[src/rtl/mcu_subsys_bus_decoder_if.sv]
// CPU memory port plus the fanned-out target ports of the bus decoder.
// slave  : decoder view (serves the CPU, drives the targets)
// master : environment view (CPU driving requests, targets answering)
interface mcu_subsys_bus_decoder_if #(
  parameter int NUM_TGT = 3,
  parameter int ADDR_W  = 32,
  parameter int DATA_W  = 32
);
  localparam int STRB_W = DATA_W / 8;

  logic                        cpu_mem_valid;
  logic                        cpu_mem_ready;
  logic [ADDR_W-1:0]           cpu_mem_addr;
  logic [DATA_W-1:0]           cpu_mem_wdata;
  logic                        cpu_mem_we;
  logic [STRB_W-1:0]           cpu_mem_be;
  logic [DATA_W-1:0]           cpu_mem_rdata;
  logic                        cpu_mem_err;

  logic [NUM_TGT-1:0]          tgt_mem_valid;
  logic [NUM_TGT-1:0]          tgt_mem_ready;
  logic [ADDR_W-1:0]           tgt_mem_addr;
  logic [DATA_W-1:0]           tgt_mem_wdata;
  logic [STRB_W-1:0]           tgt_mem_wstrb;
  logic [NUM_TGT*DATA_W-1:0]   tgt_mem_rdata;

  modport slave (
    input  cpu_mem_valid, cpu_mem_addr, cpu_mem_wdata, cpu_mem_we, cpu_mem_be,
    output cpu_mem_ready, cpu_mem_rdata, cpu_mem_err,
    output tgt_mem_valid, tgt_mem_addr, tgt_mem_wdata, tgt_mem_wstrb,
    input  tgt_mem_ready, tgt_mem_rdata
  );

  modport master (
    output cpu_mem_valid, cpu_mem_addr, cpu_mem_wdata, cpu_mem_we, cpu_mem_be,
    input  cpu_mem_ready, cpu_mem_rdata, cpu_mem_err,
    input  tgt_mem_valid, tgt_mem_addr, tgt_mem_wdata, tgt_mem_wstrb,
    output tgt_mem_ready, tgt_mem_rdata
  );
endinterface

[src/rtl/mcu_subsys_bus_decoder.sv]
// CPU-to-target bus decoder: base/mask decode with lowest-index priority,
// select latched for the transaction, error completion for unmapped
// addresses and silent targets, sticky error status for the IRQ line.

// Per-target address match.
module mcu_subsys_bus_decoder_hit #(
  parameter int                ADDR_W = 32,
  parameter logic [ADDR_W-1:0] BASE   = '0,
  parameter logic [ADDR_W-1:0] MASK   = '0
) (
  input  logic [ADDR_W-1:0] addr,
  output logic              hit
);
  assign hit = (addr & MASK) == BASE;
endmodule

module mcu_subsys_bus_decoder #(
  parameter int                        NUM_TGT     = 3,
  parameter int                        ADDR_W      = 32,
  parameter int                        DATA_W      = 32,
  parameter logic [NUM_TGT*ADDR_W-1:0] TGT_BASE    = {32'h8000_0000, 32'h4000_0000, 32'h0000_0000},
  parameter logic [NUM_TGT*ADDR_W-1:0] TGT_MASK    = {3{32'hC000_0000}},
  parameter int                        TIMEOUT_CYC = 255,
  parameter logic [DATA_W-1:0]         ERR_RDATA   = 32'hDEAD_BEEF
) (
  input  logic                 sys_clk,
  input  logic                 rst_n,
  mcu_subsys_bus_decoder_if.slave bus,
  input  logic                 err_clr,
  output logic                 err_irq,
  output logic [ADDR_W-1:0]    err_addr,
  output logic [1:0]           err_cause
);
  // Width 1 minimum so a disabled timeout still yields a legal counter.
  localparam int CNT_W = (TIMEOUT_CYC == 0) ? 1 : $clog2(TIMEOUT_CYC + 1);
  localparam logic [CNT_W-1:0] TO_VAL = CNT_W'(TIMEOUT_CYC);

  typedef enum logic [1:0] {IDLE, ACTIVE, ERR} state_t;

  state_t             state_q, state_d;
  logic [NUM_TGT-1:0] hit, pick, sel_q, sel_d, mux_sel, tvld_c;
  logic [CNT_W-1:0]   cnt_q, cnt_d;
  logic [DATA_W-1:0]  rd_mux, rdata_c;
  logic               ready_c, err_c, err_set;
  logic [1:0]         cause_d;

  for (genvar g = 0; g < NUM_TGT; g++) begin : g_hit
    mcu_subsys_bus_decoder_hit #(
      .ADDR_W (ADDR_W),
      .BASE   (TGT_BASE[g*ADDR_W +: ADDR_W]),
      .MASK   (TGT_MASK[g*ADDR_W +: ADDR_W])
    ) u_hit (
      .addr (bus.cpu_mem_addr),
      .hit  (hit[g])
    );
  end

  // Isolate the lowest set hit bit: lowest index wins on overlap.
  assign pick    = hit & (~hit + NUM_TGT'(1));
  // Live decode only while IDLE; afterwards the latched select owns the mux.
  assign mux_sel = (state_q == ACTIVE) ? sel_q : pick;

  // Read-data mux over the one-hot select.
  always_comb begin
    rd_mux = '0;
    for (int i = 0; i < NUM_TGT; i++)
      if (mux_sel[i]) rd_mux = rd_mux | bus.tgt_mem_rdata[i*DATA_W +: DATA_W];
  end

  // State, select and timeout counter registers.
  always_ff @(posedge sys_clk or negedge rst_n) begin
    if (!rst_n) begin
      state_q <= IDLE;
      sel_q   <= '0;
      cnt_q   <= '0;
    end else begin
      state_q <= state_d;
      sel_q   <= sel_d;
      cnt_q   <= cnt_d;
    end
  end

  // Next-state and handshake outputs.
  always_comb begin
    state_d = state_q;
    sel_d   = sel_q;
    cnt_d   = cnt_q;
    tvld_c  = '0;
    ready_c = 1'b0;
    err_c   = 1'b0;
    rdata_c = '0;
    err_set = 1'b0;
    cause_d = 2'b00;
    case (state_q)
      IDLE: begin
        if (bus.cpu_mem_valid) begin
          if (|hit) begin
            tvld_c = pick;
            sel_d  = pick;
            if (|(pick & bus.tgt_mem_ready)) begin
              ready_c = 1'b1;
              rdata_c = rd_mux;
            end else begin
              state_d = ACTIVE;
              cnt_d   = CNT_W'(1);
            end
          end else begin
            state_d = ERR;
            sel_d   = '0;
            err_set = 1'b1;
            cause_d = 2'b01;
          end
        end
      end
      ACTIVE: begin
        if (!bus.cpu_mem_valid) begin
          // Request withdrawn: abandon quietly.
          state_d = IDLE;
        end else begin
          tvld_c = sel_q;
          if (|(sel_q & bus.tgt_mem_ready)) begin
            ready_c = 1'b1;
            rdata_c = rd_mux;
            state_d = IDLE;
          end else if (TIMEOUT_CYC != 0 && cnt_q == TO_VAL) begin
            state_d = ERR;
            err_set = 1'b1;
            cause_d = 2'b10;
          end else if (cnt_q != '1) begin
            cnt_d = cnt_q + CNT_W'(1);
          end
        end
      end
      ERR: begin
        if (bus.cpu_mem_valid) begin
          ready_c = 1'b1;
          err_c   = 1'b1;
          rdata_c = ERR_RDATA;
        end
        state_d = IDLE;
      end
      default: state_d = IDLE;
    endcase
  end

  // Sticky error status; a new error beats a simultaneous clear.
  always_ff @(posedge sys_clk or negedge rst_n) begin
    if (!rst_n) begin
      err_irq   <= 1'b0;
      err_addr  <= '0;
      err_cause <= 2'b00;
    end else if (err_set) begin
      err_irq   <= 1'b1;
      err_addr  <= bus.cpu_mem_addr;
      err_cause <= cause_d;
    end else if (err_clr) begin
      err_irq   <= 1'b0;
    end
  end

  // Outputs are forced quiet while reset is held, even if the CPU keeps valid up.
  assign bus.tgt_mem_valid = rst_n ? tvld_c : '0;
  assign bus.cpu_mem_ready = rst_n & ready_c;
  assign bus.cpu_mem_err   = rst_n & err_c;
  assign bus.cpu_mem_rdata = rst_n ? rdata_c : '0;
  assign bus.tgt_mem_addr  = bus.cpu_mem_addr;
  assign bus.tgt_mem_wdata = bus.cpu_mem_wdata;
  assign bus.tgt_mem_wstrb = bus.cpu_mem_we ? bus.cpu_mem_be : '0;
endmodule
[src/flat_wrapper.sv]
// flat-port wrapper written by rule: the top's interface ports become plain ports
module mcu_subsys_bus_decoder_flat 
#(
  parameter int                        NUM_TGT     = 3,
  parameter int                        ADDR_W      = 32,
  parameter int                        DATA_W      = 32,
  parameter logic [NUM_TGT*ADDR_W-1:0] TGT_BASE    = {32'h8000_0000, 32'h4000_0000, 32'h0000_0000},
  parameter logic [NUM_TGT*ADDR_W-1:0] TGT_MASK    = {3{32'hC000_0000}},
  parameter int                        TIMEOUT_CYC = 255,
  parameter logic [DATA_W-1:0]         ERR_RDATA   = 32'hDEAD_BEEF
)
  (sys_clk, rst_n, err_clr, err_irq, err_addr, err_cause, bus_cpu_mem_valid, bus_cpu_mem_addr, bus_cpu_mem_wdata, bus_cpu_mem_we, bus_cpu_mem_be, bus_cpu_mem_ready, bus_cpu_mem_rdata, bus_cpu_mem_err, bus_tgt_mem_valid, bus_tgt_mem_addr, bus_tgt_mem_wdata, bus_tgt_mem_wstrb, bus_tgt_mem_ready, bus_tgt_mem_rdata);
  mcu_subsys_bus_decoder_if #(.NUM_TGT(NUM_TGT), .ADDR_W(ADDR_W), .DATA_W(DATA_W)) bus_i ();
  input  logic sys_clk;
  input  logic rst_n;
  input  logic err_clr;
  output logic err_irq;
  output logic [ADDR_W-1:0] err_addr;
  output logic [1:0] err_cause;
  input wire logic [$bits(bus_i.cpu_mem_valid)-1:0] bus_cpu_mem_valid;
  input wire logic [$bits(bus_i.cpu_mem_addr)-1:0] bus_cpu_mem_addr;
  input wire logic [$bits(bus_i.cpu_mem_wdata)-1:0] bus_cpu_mem_wdata;
  input wire logic [$bits(bus_i.cpu_mem_we)-1:0] bus_cpu_mem_we;
  input wire logic [$bits(bus_i.cpu_mem_be)-1:0] bus_cpu_mem_be;
  output wire logic [$bits(bus_i.cpu_mem_ready)-1:0] bus_cpu_mem_ready;
  output wire logic [$bits(bus_i.cpu_mem_rdata)-1:0] bus_cpu_mem_rdata;
  output wire logic [$bits(bus_i.cpu_mem_err)-1:0] bus_cpu_mem_err;
  output wire logic [$bits(bus_i.tgt_mem_valid)-1:0] bus_tgt_mem_valid;
  output wire logic [$bits(bus_i.tgt_mem_addr)-1:0] bus_tgt_mem_addr;
  output wire logic [$bits(bus_i.tgt_mem_wdata)-1:0] bus_tgt_mem_wdata;
  output wire logic [$bits(bus_i.tgt_mem_wstrb)-1:0] bus_tgt_mem_wstrb;
  input wire logic [$bits(bus_i.tgt_mem_ready)-1:0] bus_tgt_mem_ready;
  input wire logic [$bits(bus_i.tgt_mem_rdata)-1:0] bus_tgt_mem_rdata;
  assign bus_i.cpu_mem_valid = bus_cpu_mem_valid;
  assign bus_i.cpu_mem_addr = bus_cpu_mem_addr;
  assign bus_i.cpu_mem_wdata = bus_cpu_mem_wdata;
  assign bus_i.cpu_mem_we = bus_cpu_mem_we;
  assign bus_i.cpu_mem_be = bus_cpu_mem_be;
  assign bus_cpu_mem_ready = bus_i.cpu_mem_ready;
  assign bus_cpu_mem_rdata = bus_i.cpu_mem_rdata;
  assign bus_cpu_mem_err = bus_i.cpu_mem_err;
  assign bus_tgt_mem_valid = bus_i.tgt_mem_valid;
  assign bus_tgt_mem_addr = bus_i.tgt_mem_addr;
  assign bus_tgt_mem_wdata = bus_i.tgt_mem_wdata;
  assign bus_tgt_mem_wstrb = bus_i.tgt_mem_wstrb;
  assign bus_i.tgt_mem_ready = bus_tgt_mem_ready;
  assign bus_i.tgt_mem_rdata = bus_tgt_mem_rdata;
  mcu_subsys_bus_decoder #(.NUM_TGT(NUM_TGT), .ADDR_W(ADDR_W), .DATA_W(DATA_W), .TGT_BASE(TGT_BASE), .TGT_MASK(TGT_MASK), .TIMEOUT_CYC(TIMEOUT_CYC), .ERR_RDATA(ERR_RDATA)) u_core (.sys_clk(sys_clk), .rst_n(rst_n), .bus(bus_i), .err_clr(err_clr), .err_irq(err_irq), .err_addr(err_addr), .err_cause(err_cause));
endmodule
[config.mk]
export PLATFORM = asap7
export DESIGN_NAME = mcu_subsys_bus_decoder_flat
export DESIGN_NICKNAME = d
export VERILOG_FILES = /design/src/rtl/mcu_subsys_bus_decoder_if.sv /design/src/rtl/mcu_subsys_bus_decoder.sv /design/src/flat_wrapper.sv
export SDC_FILE = /design/constraint.sdc
export NUM_CORES = 1
export LEC_CHECK = 0
export BUFFER_PORTS_ARGS = -buffer_cell BUFx4_ASAP7_75t_R
export CAP_MARGIN = 20
export CORE_MARGIN = 2.5
export CORE_UTILIZATION = 30
export CORNER = BC
export CTS_BUF_LIST = BUFx16f_ASAP7_75t_R
export DETAILED_ROUTE_END_ITERATION = 10
export PLACE_DENSITY = 0.68
export SLEW_MARGIN = 20
export SYNTH_ARGS = -nofsm -noshare
export SYNTH_HDL_FRONTEND = slang
export SYNTH_SLANG_ARGS = --single-unit
export TNS_END_PERCENT = 30
[constraint.sdc]
# times in ps, capacitances in fF
create_clock -name sys_clk -period 440 [get_ports sys_clk]
set_input_delay 44 -clock sys_clk [delete_from_list [all_inputs] [get_ports sys_clk]]
set_output_delay 44 -clock sys_clk [all_outputs]
set_load 5 [all_outputs]
# Word level (Yosys, flattened, before mapping)
# Cells that the tools add are included.
[classes] n_bitwise=8 n_eq_ne=15 add_sub_neg=2 muxes=55 reduce_logical=10
[op_table] operator="two-way mux 32 bit" n=10
[op_table] operator="one-hot mux 32 bit (3 select lines)" n=1
[op_table] operator="OR 32 bit" n=2
[op_table] operator="two-way mux 8 bit" n=7
[op_table] operator="logical NOT 32 bit" n=1
[op_table] operator="two-way mux 2 bit" n=10
[op_table] operator="one-hot mux 8 bit (2 select lines)" n=1
[op_table] operator="two-way mux 1 bit" n=15
[op_table] operator="two-way mux 3 bit" n=5
[op_table] operator="!= test 2 bit (second input constant)" n=6
[op_table] operator="bitwise AND 3 bit" n=3
[op_table] operator="OR reduction 3 bit" n=3
[op_table] operator="adder 8 x 1 -> 8 bit (second input constant)" n=1
[op_table] operator="equality test 8 bit (second input constant)" n=1
[op_table] operator="!= test 8 bit (second input constant)" n=1
[op_table] operator="one-hot mux 2 bit (2 select lines)" n=2
[op_table] operator="AND reduction 8 bit" n=1
[op_table] operator="one-hot mux 3 bit (2 select lines)" n=1
[op_table] operator="equality test 2 x 1 -> 1 bit (second input constant)" n=2
[op_table] operator="equality test 2 bit (second input constant)" n=2
[op_table] operator="two-way mux 4 bit" n=1
[op_table] operator="!= test 4 bit (second input constant)" n=1
[op_table] operator="nonzero test 2 bit" n=2
[op_table] operator="adder 3 x 1 -> 3 bit (second input constant)" n=1
[op_table] operator="9 further kinds" n=10
[totals] register_bits=48 output_inout_bits=140 wordCells=96

# Longest topological paths before layout
# Gate-level depths: netlist of the first run.
[depth] depth_word=15 mapped_depth=7

# By module
# A second synthesis of the first run with hierarchy kept.
[hier_totals] hier_cells=441 hier_area_um2=52.896
[modules_own_cells] module="mcu_subsys_bus_decoder" seq_area_each_um2=18.196 cells_each=436 n_inst=1 area_each_um2=52.342
[modules_own_cells] module="mcu_subsys_bus_decoder_hit at u_core.g_hit[1].u_hit ..." seq_area_each_um2=0.000 cells_each=2 n_inst=2 area_each_um2=0.204
[modules_own_cells] module="mcu_subsys_bus_decoder_hit at u_core.g_hit[0].u_hit" seq_area_each_um2=0.000 cells_each=1 n_inst=1 area_each_um2=0.146

# Worst setup path before layout of the first run
# OpenSTA, ideal clock, no wires.
[synth_path] path_type="flip-flop to output port" start="register u_core.state_q[0]" end="output port bus_cpu_mem_rdata[14]" arrival_ps=203.8 slack_ps=192.2 n_path_buf=2 t_required_ps=396.0 stages_incl_launch_ff=8 cell_sequence="DFFASRHQNx1 > INVx1 > BUFx2 > NAND2x1 > AO21x1 > BUFx2 > AO222x2 > AND2x2"
[synth_between] elab_chain_len=12 word_cells_on_any_way=16
[synth_rtl] item="start, declared" line="mcu_subsys_bus_decoder.sv:40" rtl="state_t state_q, state_d;"
[synth_rtl] item="start signal, assigned" line="mcu_subsys_bus_decoder.sv:77" rtl="state_q <= state_d;"
[synth_rtl] item="equality test 2 x 1 -> 1 bit" line="mcu_subsys_bus_decoder.sv:61, mcu_subsys_bus_decoder.sv:94"
[synth_rtl] item="two-way mux 3 bit" line="mcu_subsys_bus_decoder.sv:61" rtl="assign mux_sel = (state_q == ACTIVE) ? sel_q : pick;"
[synth_rtl] item="two-way mux 32 bit" line="mcu_subsys_bus_decoder.sv:67" rtl="if (mux_sel[i]) rd_mux = rd_mux | bus.tgt_mem_rdata[i*DATA_W +: DATA_W];"
[synth_rtl] item="OR 32 bit" line="mcu_subsys_bus_decoder.sv:67"
[synth_rtl] item="two-way mux 32 bit" line="mcu_subsys_bus_decoder.sv:67"
[synth_rtl] item="OR 32 bit" line="mcu_subsys_bus_decoder.sv:67"
[synth_rtl] item="two-way mux 32 bit" line="mcu_subsys_bus_decoder.sv:67"
[synth_rtl] item="two-way mux 32 bit" line="mcu_subsys_bus_decoder.sv:100" rtl="if (|(pick & bus.tgt_mem_ready)) begin"
[synth_rtl] item="two-way mux 32 bit" line="mcu_subsys_bus_decoder.sv:97" rtl="if (|hit) begin"
[synth_rtl] item="two-way mux 32 bit" line="mcu_subsys_bus_decoder.sv:96" rtl="if (bus.cpu_mem_valid) begin"
[synth_rtl] item="one-hot mux 32 bit (3 select lines) *" line="mcu_subsys_bus_decoder.sv:94" rtl="case (state_q)"
[synth_rtl] item="two-way mux 32 bit *" line="mcu_subsys_bus_decoder.sv:165" rtl="assign bus.cpu_mem_rdata = rst_n ? rdata_c : '0;"
[synth_rtl] item="end, declared" line="flat_wrapper.sv:26" rtl="output wire logic [$bits(bus_i.cpu_mem_rdata)-1:0] bus_cpu_mem_rdata;"
# Every way passes the cells marked *; elsewhere a longest branch is shown, timed or not.

# Final worst setup path of the first run
[layout_path] start="register u_core.state_q[0]" end="output port bus_cpu_mem_rdata[21]"
# Same word-level chain as after synthesis.

==> results of run 1 <==
[critical path, stage by stage (launching register included)]
cell and delay [ps]:
DFFASRHQNx1 51, INVx1 32, NAND2x1 39, AO21x1 77, AO22x1 39, OA21x2 18
BUFx4 21
[synthesized netlist by cell type (all sizes together)]
master	n
AOI221	2
OR3	6
OR4	2
AO222	8
AO32	1
BUF	90
NAND2	2
OAI21	4
AND3	8
AO22	24
DFFASRHQN	48
AND5	2
AO221	3
TIEHI	1
NOR2	8
OA211	8
AOI22	1
INV	57
AO21	68
AND4	2
OA21	58
OA22	3
OR2	4
OR5	1
OAI22	2
AND2	21
[layer usage]
layer,vias up,wire length [um]
M1,1816,-
M2,2607,689
M5,14,161
M7,-,0
M3,445,758
M4,141,366
M6,0,1
[metrics by stage]
stage	power [W]	cells	worst slack (ps)	hold slack (ps)	utilization, %
5_1_grt	0.000740	743	61.7	19.8	45.7
2_1_floorplan	0.000435	481	192	27.1	-
3_3_place_gp	0.000553	735	117	38.3	44.7
3_5_place_dp	0.000555	735	115	38.7	44.7
6_report	0.000717	743	77.5	19.8	45.7
4_1_cts	0.000724	743	78.3	19.6	45.7
[flip-flops by register name, indices dropped and copies added, names as in the netlist]
signal and cells:
u_core.sel_q 3, u_core.cnt_q 8, u_core.err_irq 1, u_core.state_q 2
u_core.err_addr 32, u_core.err_cause 2
[power by group]
group | leakage (nW) | switching (W) | internal, W
clock | 1.70 | 0.0000617 | 0.000105
combinational | 40.1 | 0.000176 | 0.000177
sequential | 5.37 | 0.0000180 | 0.000179
total | 47.2 | 0.000255 | 0.000462
[final timing paths]
kind                                               startpoint                               to  slack (ps)
worst max-delay path            u_core.state_q[0]$_DFFE_PN0P_            bus_cpu_mem_rdata[21]          77
worst min-delay path                                  err_clr       u_core.err_irq$_DFFE_PN0P_          20
worst max register to register    u_core.cnt_q[1]$_DFFE_PN0P_  u_core.err_addr[12]$_DFFE_PN0P_         131
worst min register to register     u_core.err_irq$_DFFE_PN0P_       u_core.err_irq$_DFFE_PN0P_          39
max in group asynchronous                               rst_n    u_core.state_q[1]$_DFFE_PN0P_         388
min in group asynchronous                               rst_n  u_core.err_addr[20]$_DFFE_PN0P_          26
[logic make-up (layout without fill, tap and decap cells)]
kind of cell	count (synthesis)	count (layout)	share of synthesized area [%]
compound gates	182	182	38.0
other cells	1	48	0.0829
simple gates	56	56	10.0
flops	48	48	34.5
buf+inv	147	313	17.4
[cell type report]
type / count / area share, %
multi-input cells: 238 / 32.5
repair buffers: 248 / 32.4
flip-flops and latches: 48 / 23.3
well taps: 96 / 3.59
inverters: 57 / 3.23
tie cells: 48 / 2.69
clock buffers: 5 / 2.06
clock inverters: 3 / 0.187
[cell usage in the layout, fill, tap and decap left out]
cell type	netlist	layout
AND2x2	21	21
AND3x1	8	8
AND4x1	2	2
AND5x1	1	1
AND5x2	1	1
AO21x1	39	39
AO21x2	29	29
AO221x1	3	3
AO222x2	8	8
AO22x1	24	24
AO32x1	1	1
AOI221x1	2	2
AOI22x1	1	1
BUFx16f	0	5
BUFx3	6	1
BUFx4	0	247
DFFASRHQNx1	48	48
INVx1	55	57
INVx2	2	3
NAND2x1	2	2
NOR2x1	7	7
NOR2x2	1	1
OA211x2	8	8
OA21x2	58	58
OA22x2	3	3
OAI21x1	4	4
OAI22x1	2	2
OR2x2	4	4
OR3x1	6	6
OR4x1	2	2
OR5x1	1	1
TIEHIx1	1	48
==> results.yml, run 1 <==
outcome:
  outcome: "finished, final reports clean"
sta:
  maxSlewViolCount: 0
  slew_headroom_pct: 51.7
  post-route-period-util_pct: 82.4
  fin_tns_setup_ps: 0
  setup-violations-final: 0
  rsz0062_at_grt: "false"
  timing.fmax_mhz: 2760
  hold_viol: 0
  max_slew.worst_pin.slew_ps: 155
  min_period_ps: 363
  clock_skew_ps: 2.39
die:
  io_pins: 312
  num_rows: 48
  dieHeight_um: 18.3
  fp.coreArea_um2: 171
  dieArea_um2: 334
  start_util_pct: 30.9
  die_w_um: 18.3
route:
  first_pass_iters: 4
  ant_nets: 0
  vias: 5023
  drt-initial-drc-count: 71
  vias_per_cell: 6.76
  routed_wl_mm: 1.98
  wl_per_cell_um: 2.66
  drc: 0
clocking:
  cts_buffer_depth: 2
  clock_latency_ps: 33
  cts_tree: "done"
  clockRootBuffer: "BUFx16f"
  cts_hold_buffers: 0
  cts_sinks: 48
  ctsHtreeMaxLevel: 2
  cts_setup_buffers: 0
  numCtsBuffers: 5
  path_clk_slew_ps: 10
  cts_repair_resize_count: 0
final_layout:
  final_area_um2: 78.0
  register_area_um2: 18.2
  syn_to_final_growth_pct: 47.9
  multi_input_comb_area_um2: 25.4
  fin_nets: 818
  num_antenna_cells: 0
  fillerInstances: 865
  drive_gt1_share_pct: 60.1
yosys:
  yosysTopAreaCellShare_pct: 34.5
  yosys.area.top_type: "DFFASRHQNx1"
  syn_area_per_cell_um2: 0.122
  synth_area_um2: 52.8
  synth.distinct_cells: 31
  ys_ff_latch: 48
  synthCells: 434
  yosysSeqAreaShare_pct: 34.5
  yosysWarnings: 1
  synthTopCellsByArea: "DFFASRHQNx1 (34%), BUFx2 (12%), OA21x2 (11%), AO21x1 (6.5%), AO22x1 (6.0%)"
global_route:
  use_m3_pct: 11.3
  first_global_vias: 4753
  top_usage_layer: "M2"
  grt_use_total_pct: 6.92
  grt_pass1_wl_mm: 2.91
  use_m2_pct: 13.7
  grtUsagem4_pct: 6.00
  gr-total-overflow: 0
  grt_max_degree: 52
worst_hold_path:
  hold_path_depth: 2
  hold_path.class: "input port to register"
power:
  power.density_nw_per_um2: 9190
  ir_drop_mv: 2.75
  p_leak_nw: 47.2
place:
  place_congestion: 0.563
  port_buffers: 247
  dpl_cell_area_um2: 76.3
  dpl.hpwl_mm: 1.66
critical_path:
  path_class: "register to primary output"
  reg2regPathDepth: 5
  required_ps: 396
  path_max_fanout: 32
  worst_setup_path_start_kind: "register"
  cp.arrival_ps: 319
  end_kind: "primary output"
flow_run:
  maxCapViolCount: 0
(Power assumes the default switching activity.)
==> inputs of run 2 (changes only) <==
--- a/config.mk
+++ b/config.mk
@@ -12,7 +12,7 @@
 export CORNER = BC
 export CTS_BUF_LIST = BUFx16f_ASAP7_75t_R
 export DETAILED_ROUTE_END_ITERATION = 10
-export PLACE_DENSITY = 0.68
+export PLACE_DENSITY = 0.7
 export SLEW_MARGIN = 20
 export SYNTH_ARGS = -nofsm -noshare
 export SYNTH_HDL_FRONTEND = slang
==> constraint.sdc (replaced) <==
# times in ps, capacitances in fF
create_clock -name sys_clk -period 320 [get_ports sys_clk]
set_input_delay 32 -clock sys_clk [delete_from_list [all_inputs] [get_ports sys_clk]]
set_output_delay 32 -clock sys_clk [all_outputs]
set_load 5 [all_outputs]
==> run 2 against run 1 <==
Wire length grew 4.3%. Worst hold slack worse by 17 ps. Critical path depth rose by 1. Count of clock-buffer cells in the layout unchanged. Global-route usage is 0.26 points higher. Final cell count rose by 0.94%. Die area unchanged. Sequential share of layout area shrank 0.21 points. Clock skew is 0.36 ps higher. Clock power grew 40%. Power increased by 38%. Largest power group unchanged.
==> results.yml, run 2 (synthesis gave the netlist of run 1 again) <==
outcome:
  outcome: "finished, final reports clean"
sta:
  min_period_ps: 300
  setup-violations-final: 0
  slew_headroom_pct: 71.8
  timing.fmax_mhz: 3340
  clock_skew_ps: 2.75
  post-route-period-util_pct: 93.6
  rsz0062_at_grt: "false"
  maxSlewViolCount: 0
  whs_ps: 2.95
  fin_tns_setup_ps: 0
  max_slew.worst_pin.slew_ps: 90.4
  hold_viol: 0
final_layout:
  top_regs: "u_core.err_addr: 32 flops, u_core.cnt_q: 8 flops, u_core.sel_q: 3 flops"
  largest_reg_flops: 32
  num_antenna_cells: 0
  final_cell_mix: "BUFx4 (247), OA21x2 (58), INVx1 (54)"
  final_cells: 750
  finalCoreUtilization_pct: 46.1
  final_common_cell: "BUFx4"
  syn_to_final_growth_pct: 49.2
  regMostFlops: "u_core.err_addr"
  drive_gt1_share_pct: 61.0
  fin_nets: 826
power:
  internal_power_w: 0.000636
  comb_power_share_pct: 49.1
  p_sw_share_pct: 35.9
  switching_power_w: 0.000356
  p_leak_nw: 47.9
  power.density_nw_per_um2: 12600
  ir_drop_mv: 4.11
  clkPwrFrac_pct: 23.5
  pwr-share-seq_pct: 27.4
  finalPower_w: 0.000992
critical_path:
  crit-reg2reg-launch: "u_core.cnt_q[1]$_DFFE_PN0P_"
  slowest_stage: "DFFASRHQNx1"
  path_max_fanout: 32
  path_cells: "INVx2 -> NAND2x1 -> AO21x1 -> BUFx3 -> AO222x2 -> AND2x2 -> BUFx4"
  cpPeakStageDelay_ps: 54
  cpLargestDelayFamily: "buffers and inverters"
  required_ps: 288
  worst_setup_path_start_kind: "register"
  end_kind: "primary output"
  path_class: "register to primary output"
  cp.arrival_ps: 268
  path_buf_inv: 3
  startpoint: "u_core.state_q[0]$_DFFE_PN0P_"
die:
  fp.coreArea_um2: 171
  die_w_um: 18.3
  num_rows: 48
  dieArea_um2: 334
  start_util_pct: 30.9
  dieHeight_um: 18.3
  io_pins: 312
place:
  place_congestion: 0.550
  port_buffers: 247
  placedCellCount: 743
  dpl.hpwl_mm: 1.75
global_route:
  grt_use_total_pct: 7.18
  gr-total-overflow: 0
  grt_pass1_wl_mm: 2.99
  first_global_vias: 4763
  grt_max_degree: 36
route:
  vias_per_cell: 6.75
  wl_per_cell_um: 2.75
  first_pass_iters: 4
  drt-initial-drc-count: 167
  routed_wl_mm: 2.06
  ant_nets: 0
  drc: 0
  vias: 5059
  m2Wirelength_um: 685
  wl_m3_um: 770
  wl_m4_um: 425
flow_run:
  maxCapViolCount: 0
clocking:
  cts_tree: "done"
  cts_buffer_depth: 2
  path_clk_slew_ps: 9
  clockRootBuffer: "BUFx16f"
  clock_latency_ps: 33
  cts_hold_buffers: 0
  numCtsBuffers: 5
  ctsHtreeMaxLevel: 2
  cts_sinks: 48
worst_hold_path:
  hold_path.class: "input port to async pin"
-- run 2: changes by cell type in the layout (fill, tap and decap cells not counted) --
cell,change
INVx1,-3
INVx4,+1
INVx2,+1
BUFx3,+8
-- run 2: path summary, 6_finish.rpt --
| path | endpoint | slack [ps] | cells after the start |
|---|---|---|---|
| min | u_core.state_q[1]$_DFFE_PN0P_ | 3 | 1 |
| min in group sys_clk | u_core.err_irq$_DFFE_PN0P_ | 9 | 2 |
| max in group asynchronous | u_core.err_addr[15]$_DFFE_PN0P_ | 255 | 2 |
| max | bus_cpu_mem_rdata[24] | 20 | 7 |
| max reg2reg | u_core.err_addr[15]$_DFFE_PN0P_ | 62 | 6 |
| min reg2reg | u_core.err_irq$_DFFE_PN0P_ | 39 | 1 |
-- run 2: timing repair --
action / CTS / global route
gates resized for setup: 0 / 1
setup buffers: 0 / 0
endpoints found under the hold margin: 0 / 0
setup endpoints to repair: 0 / 5
-- run 2: per-layer routing --
layer	vias to the layer above	share of wire (%)	global-route usage (%)
M1	1831	-	-
M2	2609	33	13.4
M3	457	37	11.5
M4	152	21	7.19
M5	10	8.6	3.87
M6	0	0.049	0.0903
M7	-	0	0
-- run 2: power groups by stage --
stage	Sequential [W]	Combinational, W	Clock, W
floorplan	0.000271	0.000328	0
global placement	0.000274	0.000486	0
detailed placement	0.000275	0.000489	0
CTS	0.000272	0.000490	0.000237
global route	0.000274	0.000506	0.000245
finish	0.000272	0.000487	0.000233
-- run 2: area by class of cell --
class	instances	area (um2)
clock buffer	5	1.60
clock inverter	2	0.146
fill	864	92.0
inverter	57	2.54
multi-input combinational	238	25.4
sequential	48	18.2
tap	96	2.80
tie	48	2.10
timing repair buffer	256	26.0
-- run 2: metrics by stage --
stage | setup WS, ps | cell area (um2)
finish | 20.3 | 78.7
global route | 11.7 | 78.7
CTS | 10.7 | 78.7
detailed placement | 47.7 | 77.0
global placement | 52.0 | 77.0
floorplan | 84.2 | 54.8
